## src/rtl/hyperbus_ca_decode.sv

```systemverilog
// HyperBus responder CA capture/decode, access-latency timer and data-phase word strobes.
// Define HB_CA_CHECK_EN to flag a nonzero reserved field CA[15:3] and drop the transaction.
module hyperbus_ca_decode #(
  parameter int LATENCY_CLKS = 6,
  parameter int WRAP_WORDS   = 16
) (
  input  logic        clk,
  input  logic        rst_n,
  input  logic        cs_n,
  input  logic        dq_valid,
  input  logic [7:0]  dq_in,
  output logic        ca_valid,
  output logic        ca_read,
  output logic        ca_reg_space,
  output logic        ca_linear,
  output logic [31:0] ca_addr,
  output logic        ca_err,
  output logic        ca_abort,
  output logic        data_phase,
  output logic        word_stb,
  output logic [31:0] word_addr,
  output logic [15:0] word_data
);
  // state  | meaning
  // IDLE   | waiting for the first CA byte
  // CA     | shifting in CA bytes 2..6
  // LAT    | initial access latency, DQ ignored
  // DATA   | pairing bytes into word strobes
  // DROP   | CA rejected, waiting for cs_n to rise
  typedef enum logic [2:0] {S_IDLE, S_CA, S_LAT, S_DATA, S_DROP} state_t;

  localparam logic [4:0]  LAT_LOAD  = 5'(LATENCY_CLKS - 1);
  localparam logic [31:0] WRAP_MASK = 32'(WRAP_WORDS - 1);

  state_t      state, state_nx;
  logic [39:0] ca_sh, ca_sh_nx;
  logic [2:0]  byte_cnt, byte_cnt_nx;
  logic [4:0]  lat_cnt, lat_cnt_nx;
  logic        hi_have, hi_have_nx;
  logic [7:0]  hi_byte, hi_byte_nx;
  logic [31:0] cur_addr, cur_addr_nx;
  logic        ca_valid_nx, ca_read_nx, ca_reg_space_nx, ca_linear_nx, ca_err_nx;
  logic        ca_abort_nx, data_phase_nx, word_stb_nx;
  logic [31:0] ca_addr_nx, word_addr_nx;
  logic [15:0] word_data_nx;

  logic [47:0] ca_full;
  logic [31:0] addr_inc, addr_adv;
  logic        rsvd_err;

  assign ca_full  = {ca_sh, dq_in};
  assign addr_inc = cur_addr + 32'd1;
  // wrapped bursts only advance the low log2(WRAP_WORDS) bits
  assign addr_adv = ca_linear ? addr_inc : ((cur_addr & ~WRAP_MASK) | (addr_inc & WRAP_MASK));

`ifdef HB_CA_CHECK_EN
  assign rsvd_err = |ca_full[15:3];
`else
  logic rsvd_unused;
  assign rsvd_unused = |ca_full[15:3];
  assign rsvd_err    = 1'b0;
`endif

  always_ff @(posedge clk) begin
    if (!rst_n) begin
      state        <= S_IDLE;
      ca_sh        <= '0;
      byte_cnt     <= '0;
      lat_cnt      <= '0;
      hi_have      <= 1'b0;
      hi_byte      <= '0;
      cur_addr     <= '0;
      ca_valid     <= 1'b0;
      ca_read      <= 1'b0;
      ca_reg_space <= 1'b0;
      ca_linear    <= 1'b0;
      ca_addr      <= '0;
      ca_err       <= 1'b0;
      ca_abort     <= 1'b0;
      data_phase   <= 1'b0;
      word_stb     <= 1'b0;
      word_addr    <= '0;
      word_data    <= '0;
    end else begin
      state        <= state_nx;
      ca_sh        <= ca_sh_nx;
      byte_cnt     <= byte_cnt_nx;
      lat_cnt      <= lat_cnt_nx;
      hi_have      <= hi_have_nx;
      hi_byte      <= hi_byte_nx;
      cur_addr     <= cur_addr_nx;
      ca_valid     <= ca_valid_nx;
      ca_read      <= ca_read_nx;
      ca_reg_space <= ca_reg_space_nx;
      ca_linear    <= ca_linear_nx;
      ca_addr      <= ca_addr_nx;
      ca_err       <= ca_err_nx;
      ca_abort     <= ca_abort_nx;
      data_phase   <= data_phase_nx;
      word_stb     <= word_stb_nx;
      word_addr    <= word_addr_nx;
      word_data    <= word_data_nx;
    end
  end

  always_comb begin
    state_nx        = state;
    ca_sh_nx        = ca_sh;
    byte_cnt_nx     = byte_cnt;
    lat_cnt_nx      = lat_cnt;
    hi_have_nx      = hi_have;
    hi_byte_nx      = hi_byte;
    cur_addr_nx     = cur_addr;
    ca_valid_nx     = 1'b0;
    ca_abort_nx     = 1'b0;
    word_stb_nx     = 1'b0;
    ca_read_nx      = ca_read;
    ca_reg_space_nx = ca_reg_space;
    ca_linear_nx    = ca_linear;
    ca_addr_nx      = ca_addr;
    ca_err_nx       = ca_err;
    data_phase_nx   = data_phase;
    word_addr_nx    = word_addr;
    word_data_nx    = word_data;
    if (cs_n) begin
      state_nx      = S_IDLE;
      byte_cnt_nx   = '0;
      hi_have_nx    = 1'b0;
      data_phase_nx = 1'b0;
      ca_abort_nx   = (state == S_CA);
    end else begin
      case (state)
        S_IDLE: if (dq_valid) begin
          ca_sh_nx    = {32'd0, dq_in};
          byte_cnt_nx = 3'd1;
          state_nx    = S_CA;
        end
        S_CA: if (dq_valid) begin
          if (byte_cnt == 3'd5) begin
            ca_valid_nx     = 1'b1;
            ca_read_nx      = ca_full[47];
            ca_reg_space_nx = ca_full[46];
            ca_linear_nx    = ca_full[45];
            ca_addr_nx      = {ca_full[44:16], ca_full[2:0]};
            ca_err_nx       = rsvd_err;
            byte_cnt_nx     = '0;
            lat_cnt_nx      = LAT_LOAD;
            state_nx        = rsvd_err ? S_DROP : S_LAT;
          end else begin
            ca_sh_nx    = {ca_sh[31:0], dq_in};
            byte_cnt_nx = byte_cnt + 3'd1;
          end
        end
        S_LAT: begin
          if (lat_cnt == 5'd0) begin
            state_nx      = S_DATA;
            data_phase_nx = 1'b1;
            cur_addr_nx   = ca_addr;
            hi_have_nx    = 1'b0;
          end else begin
            lat_cnt_nx = lat_cnt - 5'd1;
          end
        end
        S_DATA: if (dq_valid) begin
          if (!hi_have) begin
            hi_byte_nx = dq_in;
            hi_have_nx = 1'b1;
          end else begin
            word_stb_nx  = 1'b1;
            word_addr_nx = cur_addr;
            word_data_nx = ca_read ? 16'd0 : {hi_byte, dq_in};
            hi_have_nx   = 1'b0;
            cur_addr_nx  = addr_adv;
          end
        end
        S_DROP: ;
        default: state_nx = S_IDLE;
      endcase
    end
  end
endmodule
```

## config.mk

```make
export PLATFORM = ihp-sg13g2
export DESIGN_NAME = hyperbus_ca_decode
export DESIGN_NICKNAME = d
export VERILOG_FILES = /design/src/rtl/hyperbus_ca_decode.sv
export SDC_FILE = /design/constraint.sdc
export NUM_CORES = 1
export LEC_CHECK = 0
export BUFFER_PORTS_ARGS = -buffer_cell sg13g2_buf_2
export CORE_MARGIN = 20
export CORE_UTILIZATION = 31
export CTS_BUF_LIST = sg13g2_buf_4 sg13g2_buf_8
export DETAILED_ROUTE_END_ITERATION = 12
export PLACE_DENSITY = 0.57
export SYNTH_ARGS = -nofsm -noshare
export SYNTH_HDL_FRONTEND = slang
export SYNTH_SLANG_ARGS = --single-unit
```

## constraint.sdc

```tcl
create_clock -name clk -period 2.05 [get_ports clk]
set_clock_uncertainty 0.15 [all_clocks]
set_input_delay 0.205 -clock clk [delete_from_list [all_inputs] [get_ports clk]]
set_output_delay 0.205 -clock clk [all_outputs]
set_load 0.01 [all_outputs]
```

## ihp-sg13g2_excerpts/config.mk

```make
# From ihp-sg13g2/config.mk (excerpt)
# The design's config.mk overrides what is set with ?=.
export DONT_USE_CELLS += \
sg13g2_lgcp_1 \
sg13g2_sighold \
sg13g2_slgcp_1 \
sg13g2_dfrbp_2
export IO_PLACER_V ?= Metal2
export IO_PLACER_H ?= Metal3
export CORE_MARGIN ?= 17.5
export PLACE_DENSITY ?= 0.65
export MIN_ROUTING_LAYER    ?= Metal2
export MAX_ROUTING_LAYER    ?= Metal5
```

## ihp-sg13g2_excerpts/tech.lef

```lef
# From ihp-sg13g2/lef/sg13g2_tech.lef (excerpt)
LAYER Metal2
  TYPE ROUTING ;
  DIRECTION VERTICAL ;
  PITCH 0.48 ;
  WIDTH 0.20 ;
END Metal2
LAYER Metal3
  TYPE ROUTING ;
  DIRECTION HORIZONTAL ;
  PITCH 0.42 ;
  WIDTH 0.20 ;
END Metal3
LAYER Metal4
  TYPE ROUTING ;
  DIRECTION VERTICAL ;
  PITCH 0.48 ;
  WIDTH 0.20 ;
END Metal4
LAYER Metal5
  TYPE ROUTING ;
  DIRECTION HORIZONTAL ;
  PITCH 0.42 ;
  WIDTH 0.20 ;
END Metal5
# From ihp-sg13g2/lef/sg13g2_stdcell.lef (excerpt)
SITE CoreSite
  CLASS CORE ;
  SIZE 0.48 BY 3.78 ;
END CoreSite
```

## ihp-sg13g2_excerpts/setRC.tcl

```tcl
# From ihp-sg13g2/setRC.tcl (excerpt)
# Resistance in kohm and capacitance in pF, per um of wire. Final timing uses extracted values instead.
set_layer_rc -layer Metal2 -resistance 2.53519E-03 -capacitance 1.69121E-04
set_layer_rc -layer Metal3 -resistance 1.54329E-03 -capacitance 1.82832E-04
set_layer_rc -layer Metal4 -resistance 6.31424E-04 -capacitance 1.66454E-04
set_layer_rc -layer Metal5 -resistance 6.84051E-04 -capacitance 8.57431E-05
set_wire_rc -signal -resistance 2.07259E-03 -capacitance 1.73072E-04
set_wire_rc -clock -resistance 2.48603E-03 -capacitance 1.44812E-04
```

## ihp-sg13g2_excerpts/cells.lib

```liberty
/* Parts of the Liberty data used for synthesis and timing (excerpt, values as in the source).
   Cells: for some kinds of gate, the type with the most instances after synthesis. It also covers
   part of the worst setup path after layout. Delay tables are given for some arcs of that path, cut
   to the rows and columns near its slews and loads. Further tables are examples, with their first
   few index points only. Other cells, attributes and tables are omitted. */
/* ihp-sg13g2/lib/sg13g2_stdcell_typ_1p20V_25C.lib */
library (sg13g2_stdcell_typ_1p20V_25C) {
  delay_model : table_lookup;
  capacitive_load_unit (1,pf);
  leakage_power_unit : "1pW";
  time_unit : "1ns";
  voltage_unit : "1V";
  nom_temperature : 25;
  nom_voltage : 1.2;
  operating_conditions (sg13g2_stdcell_typ_1p20V_25C) {
    process : 1;
    temperature : 25;
    voltage : 1.2;
  }
  lu_table_template (TIMING_DELAY_7x7ds1) {
    variable_1 : input_net_transition;
    variable_2 : total_output_net_capacitance;
  }
  power_lut_template (passive_POWER_7x1ds1) {
    variable_1 : input_transition_time;
  }
  cell (sg13g2_a21oi_1) {
    area : 9.072;
    cell_leakage_power : 114.477;
    pin (Y) {
      direction : "output";
      function : "!((A1*A2)+B1)";
      timing () {
        related_pin : "A2";
        timing_sense : negative_unate;
        timing_type : combinational;
        cell_rise (TIMING_DELAY_7x7ds1) {
          index_1 ("0.0186, 0.0966, 0.174");
          index_2 ("0.001, 0.0234");
          values ( \
            "0.0549455, 0.186451", \
            "0.0831245, 0.219637", \
            "0.100136, 0.247476" \
          );
        }
      }
    }
    pin (A1) {
      direction : "input";
      capacitance : 0.00301392;
    }
    pin (A2) {
      direction : "input";
      capacitance : 0.00304949;
    }
    pin (B1) {
      direction : "input";
      capacitance : 0.00287829;
    }
  }
  cell (sg13g2_and3_1) {
    area : 12.7008;
    pin (X) {
      direction : "output";
      function : "(A*B*C)";
      timing () {
        related_pin : "A";
        timing_sense : positive_unate;
        timing_type : combinational;
        cell_rise (TIMING_DELAY_7x7ds1) {
          index_1 ("0.0966, 0.174");
          index_2 ("0.001, 0.0234");
          values ( \
            "0.1217, 0.197818", \
            "0.144849, 0.222502" \
          );
        }
      }
    }
    pin (A) {
      direction : "input";
      capacitance : 0.00253572;
    }
    pin (B) {
      direction : "input";
      capacitance : 0.00251441;
    }
    pin (C) {
      direction : "input";
      capacitance : 0.00252248;
    }
  }
  cell (sg13g2_buf_1) {
    area : 7.2576;
    pin (X) {
      direction : "output";
      function : "A";
      timing () {
        related_pin : "A";
        timing_sense : positive_unate;
        timing_type : combinational;
        cell_rise (TIMING_DELAY_7x7ds1) {
          index_1 ("0.3294, 0.6408");
          index_2 ("0.0234, 0.039");
          values ( \
            "0.202704, 0.246186", \
            "0.249008, 0.292117" \
          );
        }
      }
    }
    pin (A) {
      direction : "input";
      capacitance : 0.00226339;
    }
  }
  cell (sg13g2_dfrbpq_1) {
    area : 48.9888;
    cell_leakage_power : 510.516;
    pin (Q) {
      direction : "output";
      function : "IQ";
      timing () {
        related_pin : "CLK";
        timing_sense : non_unate;
        timing_type : rising_edge;
        cell_rise (TIMING_DELAY_7x7ds1) {
          index_1 ("0.0186, 0.0966");
          index_2 ("0.0234, 0.039");
          values ( \
            "0.221556, 0.264872", \
            "0.259702, 0.303134" \
          );
        }
      }
    }
    pin (CLK) {
      direction : "input";
      capacitance : 0.00276968;
      internal_power () {
        rise_power (passive_POWER_7x1ds1) {
          index_1 ("0.0186, 0.0966");
          values ( \
            "0.0110468, 0.0106605" \
          );
        }
      }
    }
    pin (D) {
      direction : "input";
      capacitance : 0.00141962;
    }
    pin (RESET_B) {
      direction : "input";
      capacitance : 0.00508666;
    }
    ff (IQ,IQN) {
      clear : "RESET_B'";
      clocked_on : "CLK";
      next_state : "D";
    }
  }
  cell (sg13g2_nand4_1) {
    area : 10.8864;
    pin (Y) {
      direction : "output";
      function : "!(A*B*C*D)";
      timing () {
        related_pin : "B";
        timing_sense : negative_unate;
        timing_type : combinational;
        cell_fall (TIMING_DELAY_7x7ds1) {
          index_1 ("0.0966, 0.174, 0.3294");
          index_2 ("0.001, 0.0234, 0.039, 0.0648");
          values ( \
            "0.0971045, 0.281225, 0.404159, 0.607289", \
            "0.115536, 0.311595, 0.435433, 0.638403", \
            "0.142168, 0.366828, 0.495835, 0.701153" \
          );
        }
      }
    }
    pin (A) {
      direction : "input";
      capacitance : 0.00287103;
    }
    pin (B) {
      direction : "input";
      capacitance : 0.00301034;
    }
    pin (C) {
      direction : "input";
      capacitance : 0.00302907;
    }
    pin (D) {
      direction : "input";
      capacitance : 0.00299934;
    }
  }
  cell (sg13g2_nor2_1) {
    area : 7.2576;
    cell_leakage_power : 82.9235;
    pin (Y) {
      direction : "output";
      function : "!(A+B)";
    }
    pin (A) {
      direction : "input";
      capacitance : 0.00304068;
    }
    pin (B) {
      direction : "input";
      capacitance : 0.00291906;
    }
  }
}
```

# Yosys cells after proc, flatten, opt, wreduce, memory -nomap -nowiden
# Index checks and enable logic that the tools add are counted.
dict set report totals {
  regBits 179
  input_bits 12
}
dict set report op_classes {
  n_reduce_logical 20
  n_addsub 3
  n_eq_ne 13
  bitwise_logic 8
  n_mux 28
}
# operator n
set op_table {}
lappend op_table {{two-way mux 32 bit} 4}
lappend op_table {{two-way mux 40 bit} 3}
lappend op_table {{one-hot mux 40 bit (2 select lines)} 1}
lappend op_table {{one-hot mux 32 bit (2 select lines)} 1}
lappend op_table {{adder 32 x 1 -> 32 bit (second input constant)} 1}
lappend op_table {{bitwise OR 32 x 4 -> 32 bit} 1}
lappend op_table {{AND reduction 5 bit} 4}
lappend op_table {{two-way mux 3 bit} 6}
lappend op_table {{two-way mux 16 bit} 1}
lappend op_table {{two-way mux 5 bit} 3}
lappend op_table {{!= test 2 bit (second input constant)} 7}
lappend op_table {{one-hot mux 3 bit (4 select lines)} 1}
lappend op_table {{AND reduction 4 bit} 3}
lappend op_table {{one-hot mux 5 bit (2 select lines)} 1}
lappend op_table {{OR reduction 4 bit} 2}
lappend op_table {{NOT 1 bit} 7}
lappend op_table {{== test 3 x 2 -> 1 bit (second input constant)} 2}
lappend op_table {{== test 3 bit (second input constant)} 2}
lappend op_table {{one-hot mux 3 bit (2 select lines)} 1}
lappend op_table {{AND reduction 3 bit} 2}
lappend op_table {{nonzero test 2 bit} 3}
lappend op_table {{zero test 5 bit} 1}
lappend op_table {{two-way mux 1 bit} 5}
lappend op_table {{subtractor 5 x 1 -> 5 bit (second input constant)} 1}
lappend op_table {{7 further kinds} 9}

# Longest topological paths before layout
dict set report depth {
  depth_word 6
  ltp_mapped 9
  ltp_nobuf 5
}

# Worst setup path after synthesis
# OpenSTA, ideal clock, no wires.
dict set report synth_path {
  path_type {register -> register}
  from {reg cur_addr[1]}
  to {reg cur_addr[20]}
  t_arrival_ns 1.158
  setup_slack_ns 0.616
  path_stages_with_launch 8
  t_required_ns 1.774
  cell_sequence {dfrbpq_1 > buf_16 > nand4_1 > nor4_2 > buf_8 > and3_1 > mux2_1 > a21oi_1}
}
dict set report synth_via {
  elab_chain_len 5
}
# element line_no
set synth_lines {}
lappend synth_lines {{start, declared} 41} ;# logic [31:0] cur_addr, cur_addr_nx;
lappend synth_lines {{start signal, assigned} 91} ;# cur_addr <= cur_addr_nx;
lappend synth_lines {{adder 32 x 1 -> 32 bit} 52} ;# assign addr_inc = cur_addr + 32'd1;
lappend synth_lines {{two-way mux 32 bit} 54} ;# assign addr_adv = ca_linear ? addr_inc : ((cur_addr & ~WRAP_MASK) | (addr_inc & WRAP_MASK));
lappend synth_lines {{two-way mux 32 bit} 165} ;# if (!hi_have) begin
lappend synth_lines {{two-way mux 32 bit} 164} ;# S_DATA: if (dq_valid) begin
lappend synth_lines {{one-hot mux 32 bit (2 select lines)} 132} ;# case (state)
# Every way passes these cells. The select of a mux whose other input is x is not followed.
# A chain may end at the register's enable or synchronous reset.

# Final worst setup path
# Same ends and word-level chain as after synthesis.

# Use of the excerpt's cells after synthesis
# lib_cell n total_area_um2
set synth_cell_usage {}
lappend synth_cell_usage {dfrbpq_1 178 8720.0}
lappend synth_cell_usage {nor2_1 131 950.7}
lappend synth_cell_usage {a21oi_1 130 1179.4}
lappend synth_cell_usage {buf_1 54 391.9}
lappend synth_cell_usage {nand4_1 17 185.1}
lappend synth_cell_usage {and3_1 6 76.2}
lappend synth_cell_usage {{other types (30)} 475 4697.4}
lappend synth_cell_usage {total 991 16200.7}

# Slew, load and delay along the final worst setup path
# With extracted wires. A load is pins plus wire; the timer also models wire resistance, so a delay can differ from the table's value at that load.
dict set report layout_path_start {
  path_type {register -> register}
  launch_clk_at_ns 0.3068
}
# lib_cell arc edges wire_delay_in_ns in_slew_ns fanout output_load_pF cell_delay_ns out_arrival_ns
set layout_arcs {}
lappend layout_arcs {dfrbpq_1 CLK->Q rise->rise 0.0000 0.0296 8 0.0340 0.2560 0.5628}
lappend layout_arcs {nand4_1 B->Y rise->fall 0.0005 0.1430 4 0.0304 0.3540 0.9172}
lappend layout_arcs {nor4_2 B->Y fall->rise 0.0010 0.3548 6 0.0327 0.3817 1.3000}
lappend layout_arcs {buf_1 A->X rise->rise 0.0009 0.3385 8 0.0329 0.2302 1.5310}
lappend layout_arcs {and3_1 A->X rise->rise 0.0004 0.1410 2 0.0104 0.1672 1.6986}
lappend layout_arcs {mux2_1 S->X rise->fall 0.0001 0.0619 1 0.0037 0.1652 1.8638}
lappend layout_arcs {a21oi_1 A2->Y fall->rise 0.0000 0.0374 1 0.0022 0.0687 1.9325}
dict set report layout_path_end {
  t_arrival_ns 1.9325
  t_required_ns 2.0820
  setup_slack_ns 0.1494
}

==> summary.md <==
| Metric | Value |
|---|---|
| Status | `complete, but fails checks` |
| Failing checks | `fanout limit` |
| Area contributors post-synth | `dfrbpq_1 (54%), a21oi_1 (7.3%), nor2_1 (5.9%)` |
| Crit start category | `register` |
| Horiz. Die Dim | `269 um` |
| Layout Utilization | `0.386` |
| Rows | `59` |
| Internal power | `0.00652 W` |
| CP Data Arrival Time | `1.93 ns` |
| Diode count | `0` |
| Fin Setup TNS | `0 ns` |
| CTS max path bufs | `3` |
| Final hold vios | `0` |
| Power Total | `0.00769 W` |
| Core area | `50800 um^2` |
| WL/cell | `27.5 um` |
| Worst path cell trace | `nand4_1 > nor4_2 > buf_1 > and3_1 > mux2_1 > a21oi_1` |
| Synth warnings | `1` |
| Avg Synthesized Cell Area | `16.3 um^2` |
| Distinct cells, synth | `36` |
| Seq cells post-synth | `178` |
| Port bufs | `98` |
| Clk pwr share | `0.367` |
| GRT Overall Usage | `0.0667` |
| Max-slew violation count | `0` |
| Share of post-route cells with drive strength above 1 | `0.120` |
| Synth Flop Type | `dfrbpq_1` |
| CTS tree | `done` |
| CP Class | `reg2reg` |
| Syn Std Cell Area | `16200 um^2` |
| I/O pins | `100` |
| Die Span Y | `269 um` |
| Worst min path class | `in2reg` |
| Worst Setup End Kind | `register` |
| Final ANT Viol Nets | `0` |
| Largest net degree at the start of global routing | `17` |
| Area of the multi-input gates | `6320 um^2` |
| Psw | `0.00116 W` |
| Leakage | `2020 nW` |
| Crit-path max FO | `8` |
| Combinational share of power | `0.019` |
| Vias in the first global route | `7849` |
| Gate Count Post-Synth | `991` |
| Initial DRC Count | `390` |
| Slew @ Worst Pin | `0.402 ns` |
| Starting Density | `0.319` |
| Top achievable clock speed | `526 MHz` |
| H-tree depth | `5` |
| Drc violations | `0` |
| Pre-CTS setup slack | `0.194 ns` |
| First-pass GRT wire length | `55.6 mm` |
| Cell taking the most area after synthesis | `dfrbpq_1` |
| DP Wirelength | `29.0 mm` |
| Max-fanout violation count | `1` |
| Post-CTS Hold Buffers | `9` |
| Cell family with most CP delay | `simple AND/OR/NAND/NOR gates` |
| Switching Fraction | `0.151` |
| Fin nets | `1350` |
| Seq pwr share | `0.614` |
| Compound-Gate Fraction of Synth Area | `0.145` |
| Post-CTS Setup Bufs | `0` |
| Final setup margin | `0.149 ns` |
| Simple logic cell fraction of the synthesized area | `0.219` |
| Slowest CP cell | `nor4_2` |
| Inserted Clock Buffers | `49` |
| # clock sinks | `178` |
| Root buf cell | `buf_8` |
| Largest stage delay, worst path | `0.38 ns` |
| Grt total ovfl | `0` |
| PD cells | `392 nW/um^2` |
| Endpoints failing setup | `0` |
| Commonest non-fill, non-tap cells in the layout | `dfrbpq_1 (178), tiehi (178), nor2_1 (131), a21oi_1 (130), buf_2 (102)` |
| Crit path time final | `1.90 ns` |
| Maximum Capacitance Violations | `0` |
| Ratio of final minimum period to clock period | `0.927` |
| RSZ-0062 raised after global routing | `no` |
| Syn-to-layout area delta | `21.1%` |
| Rel. slew slack | `0.840` |
| Req. time, crit path | `2.08 ns` |
| Skew-Pair Late Insertion Delay | `0.31 ns` |
| Placer Congestion | `0.494` |
| Via-to-Cell Ratio | `5.73` |
| Die area | `72200 um^2` |
| Clk slew on worst S/H paths | `0.03 ns` |
| Fill count | `3281` |
| Initial antenna violation count | `0` |
| Drt pass-1 iters | `5` |
| Final WL | `37.1 mm` |
| Reg area | `8720 um^2` |
| Share of the synthesized area in the top cell type | `0.538` |
| Seq/Total Area, Yosys | `0.538` |
| Tapcells | `0` |
| Post-synthesis mux area share | `0.0259` |
| XOR/XNOR Fraction of Synth Area | `0` |
| Via count | `7736` |
| Resized cells post-CTS | `0` |
| Largest family of logic cells by synthesized area | `simple AND/OR/NAND/NOR gates` |
| Worst vdd ir | `4.50 mV` |
| Worst Path Buf+Inv | `1` |
-- through the flow --
stage,hold WS (ns),instance area [um^2],instances
after global routing,0.0451,19600,1350
after detailed placement,0.136,18200,1278
after floorplan,0.124,17500,1168
after CTS,0.0439,19600,1350
after global placement,0.131,18200,1278
final,0.0666,19600,1350
-- cells in the mapped netlist, types with 2 or more instances --
| cell | instances |
|---|---|
| or4_1 | 4 |
| buf_16 | 2 |
| and4_1 | 6 |
| o21ai_1 | 42 |
| nor3_1 | 27 |
| and3_1 | 6 |
| nor2b_1 | 6 |
| a21o_1 | 9 |
| nor3_2 | 2 |
| inv_1 | 42 |
| nand3_1 | 21 |
| a21oi_1 | 130 |
| nor2_1 | 131 |
| dfrbpq_1 | 178 |
| or2_1 | 12 |
| a22oi_1 | 49 |
| nand2b_1 | 46 |
| nand2_1 | 83 |
| nor4_2 | 3 |
| and2_1 | 29 |
| buf_8 | 4 |
| buf_4 | 6 |
| a221oi_1 | 9 |
| nor4_1 | 15 |
| nand4_1 | 17 |
| mux2_1 | 22 |
| buf_2 | 28 |
| buf_1 | 54 |
-- sequential cells by signal (all words and copies together) (netlist names) --
name / cells
hi_byte: 8
hi_have: 1
ca_valid: 1
state: 2
lat_cnt: 5
word_data: 16
word_stb: 1
ca_reg_space: 1
cur_addr: 32
ca_addr: 32
data_phase: 1
ca_linear: 1
word_addr: 32
byte_cnt: 3
ca_sh: 40
ca_read: 1
ca_abort: 1
-- power by group through the flow --
| stage | registers [W] | logic (W) | clock network, W |
|---|---|---|---|
| finish | 0.00472 | 0.000146 | 0.00282 |
| global route | 0.00471 | 0.000169 | 0.00301 |
| CTS | 0.00472 | 0.000143 | 0.00287 |
| detailed placement | 0.00476 | 0.000132 | 0 |
| global placement | 0.00476 | 0.000132 | 0 |
| floorplan | 0.00476 | 0.0000909 | 0 |
-- cell families after synthesis --
family | Yosys count
simple gates | 412
compound gates | 240
flops | 178
buf+inv | 136
mux | 23
other cells | 2
-- path summary, 6_finish.rpt --
check | endpoint | startpoint | cells after the start | slack (ns)
min | lat_cnt[3] | cs_n | 4 | 0.07
max | cur_addr[20] | cur_addr[1] | 6 | 0.15
max reg2reg | cur_addr[20] | cur_addr[1] | 6 | 0.15
min reg2reg | data_phase | data_phase | 2 | 0.14
-- final cells by class --
cell class | count | area share
sequential | 178 | 0.444
multi-input combinational | 675 | 0.322
timing repair buffer | 213 | 0.0931
tie | 179 | 0.0662
clock buffer | 49 | 0.0589
inverter | 42 | 0.0116
clock inverter | 14 | 0.00388
-- layer usage --
metal   wire length (um)  GRT usage  vias up  share of wire
Metal4              1240    0.00339        2          0.033
Metal1                 -          -     4063              -
Metal3             15500      0.101      173           0.42
Metal5                 9  0.0000948        -        0.00024
Metal2             20300      0.170     3498           0.55
-- worst min-delay path: stages --
cell and delay [ns]:
buf_2 0.11, nor2_1 0.07, nand4_1 0.05, o21ai_1 0.04
Note: power is estimated with default switching activity, not from simulation.
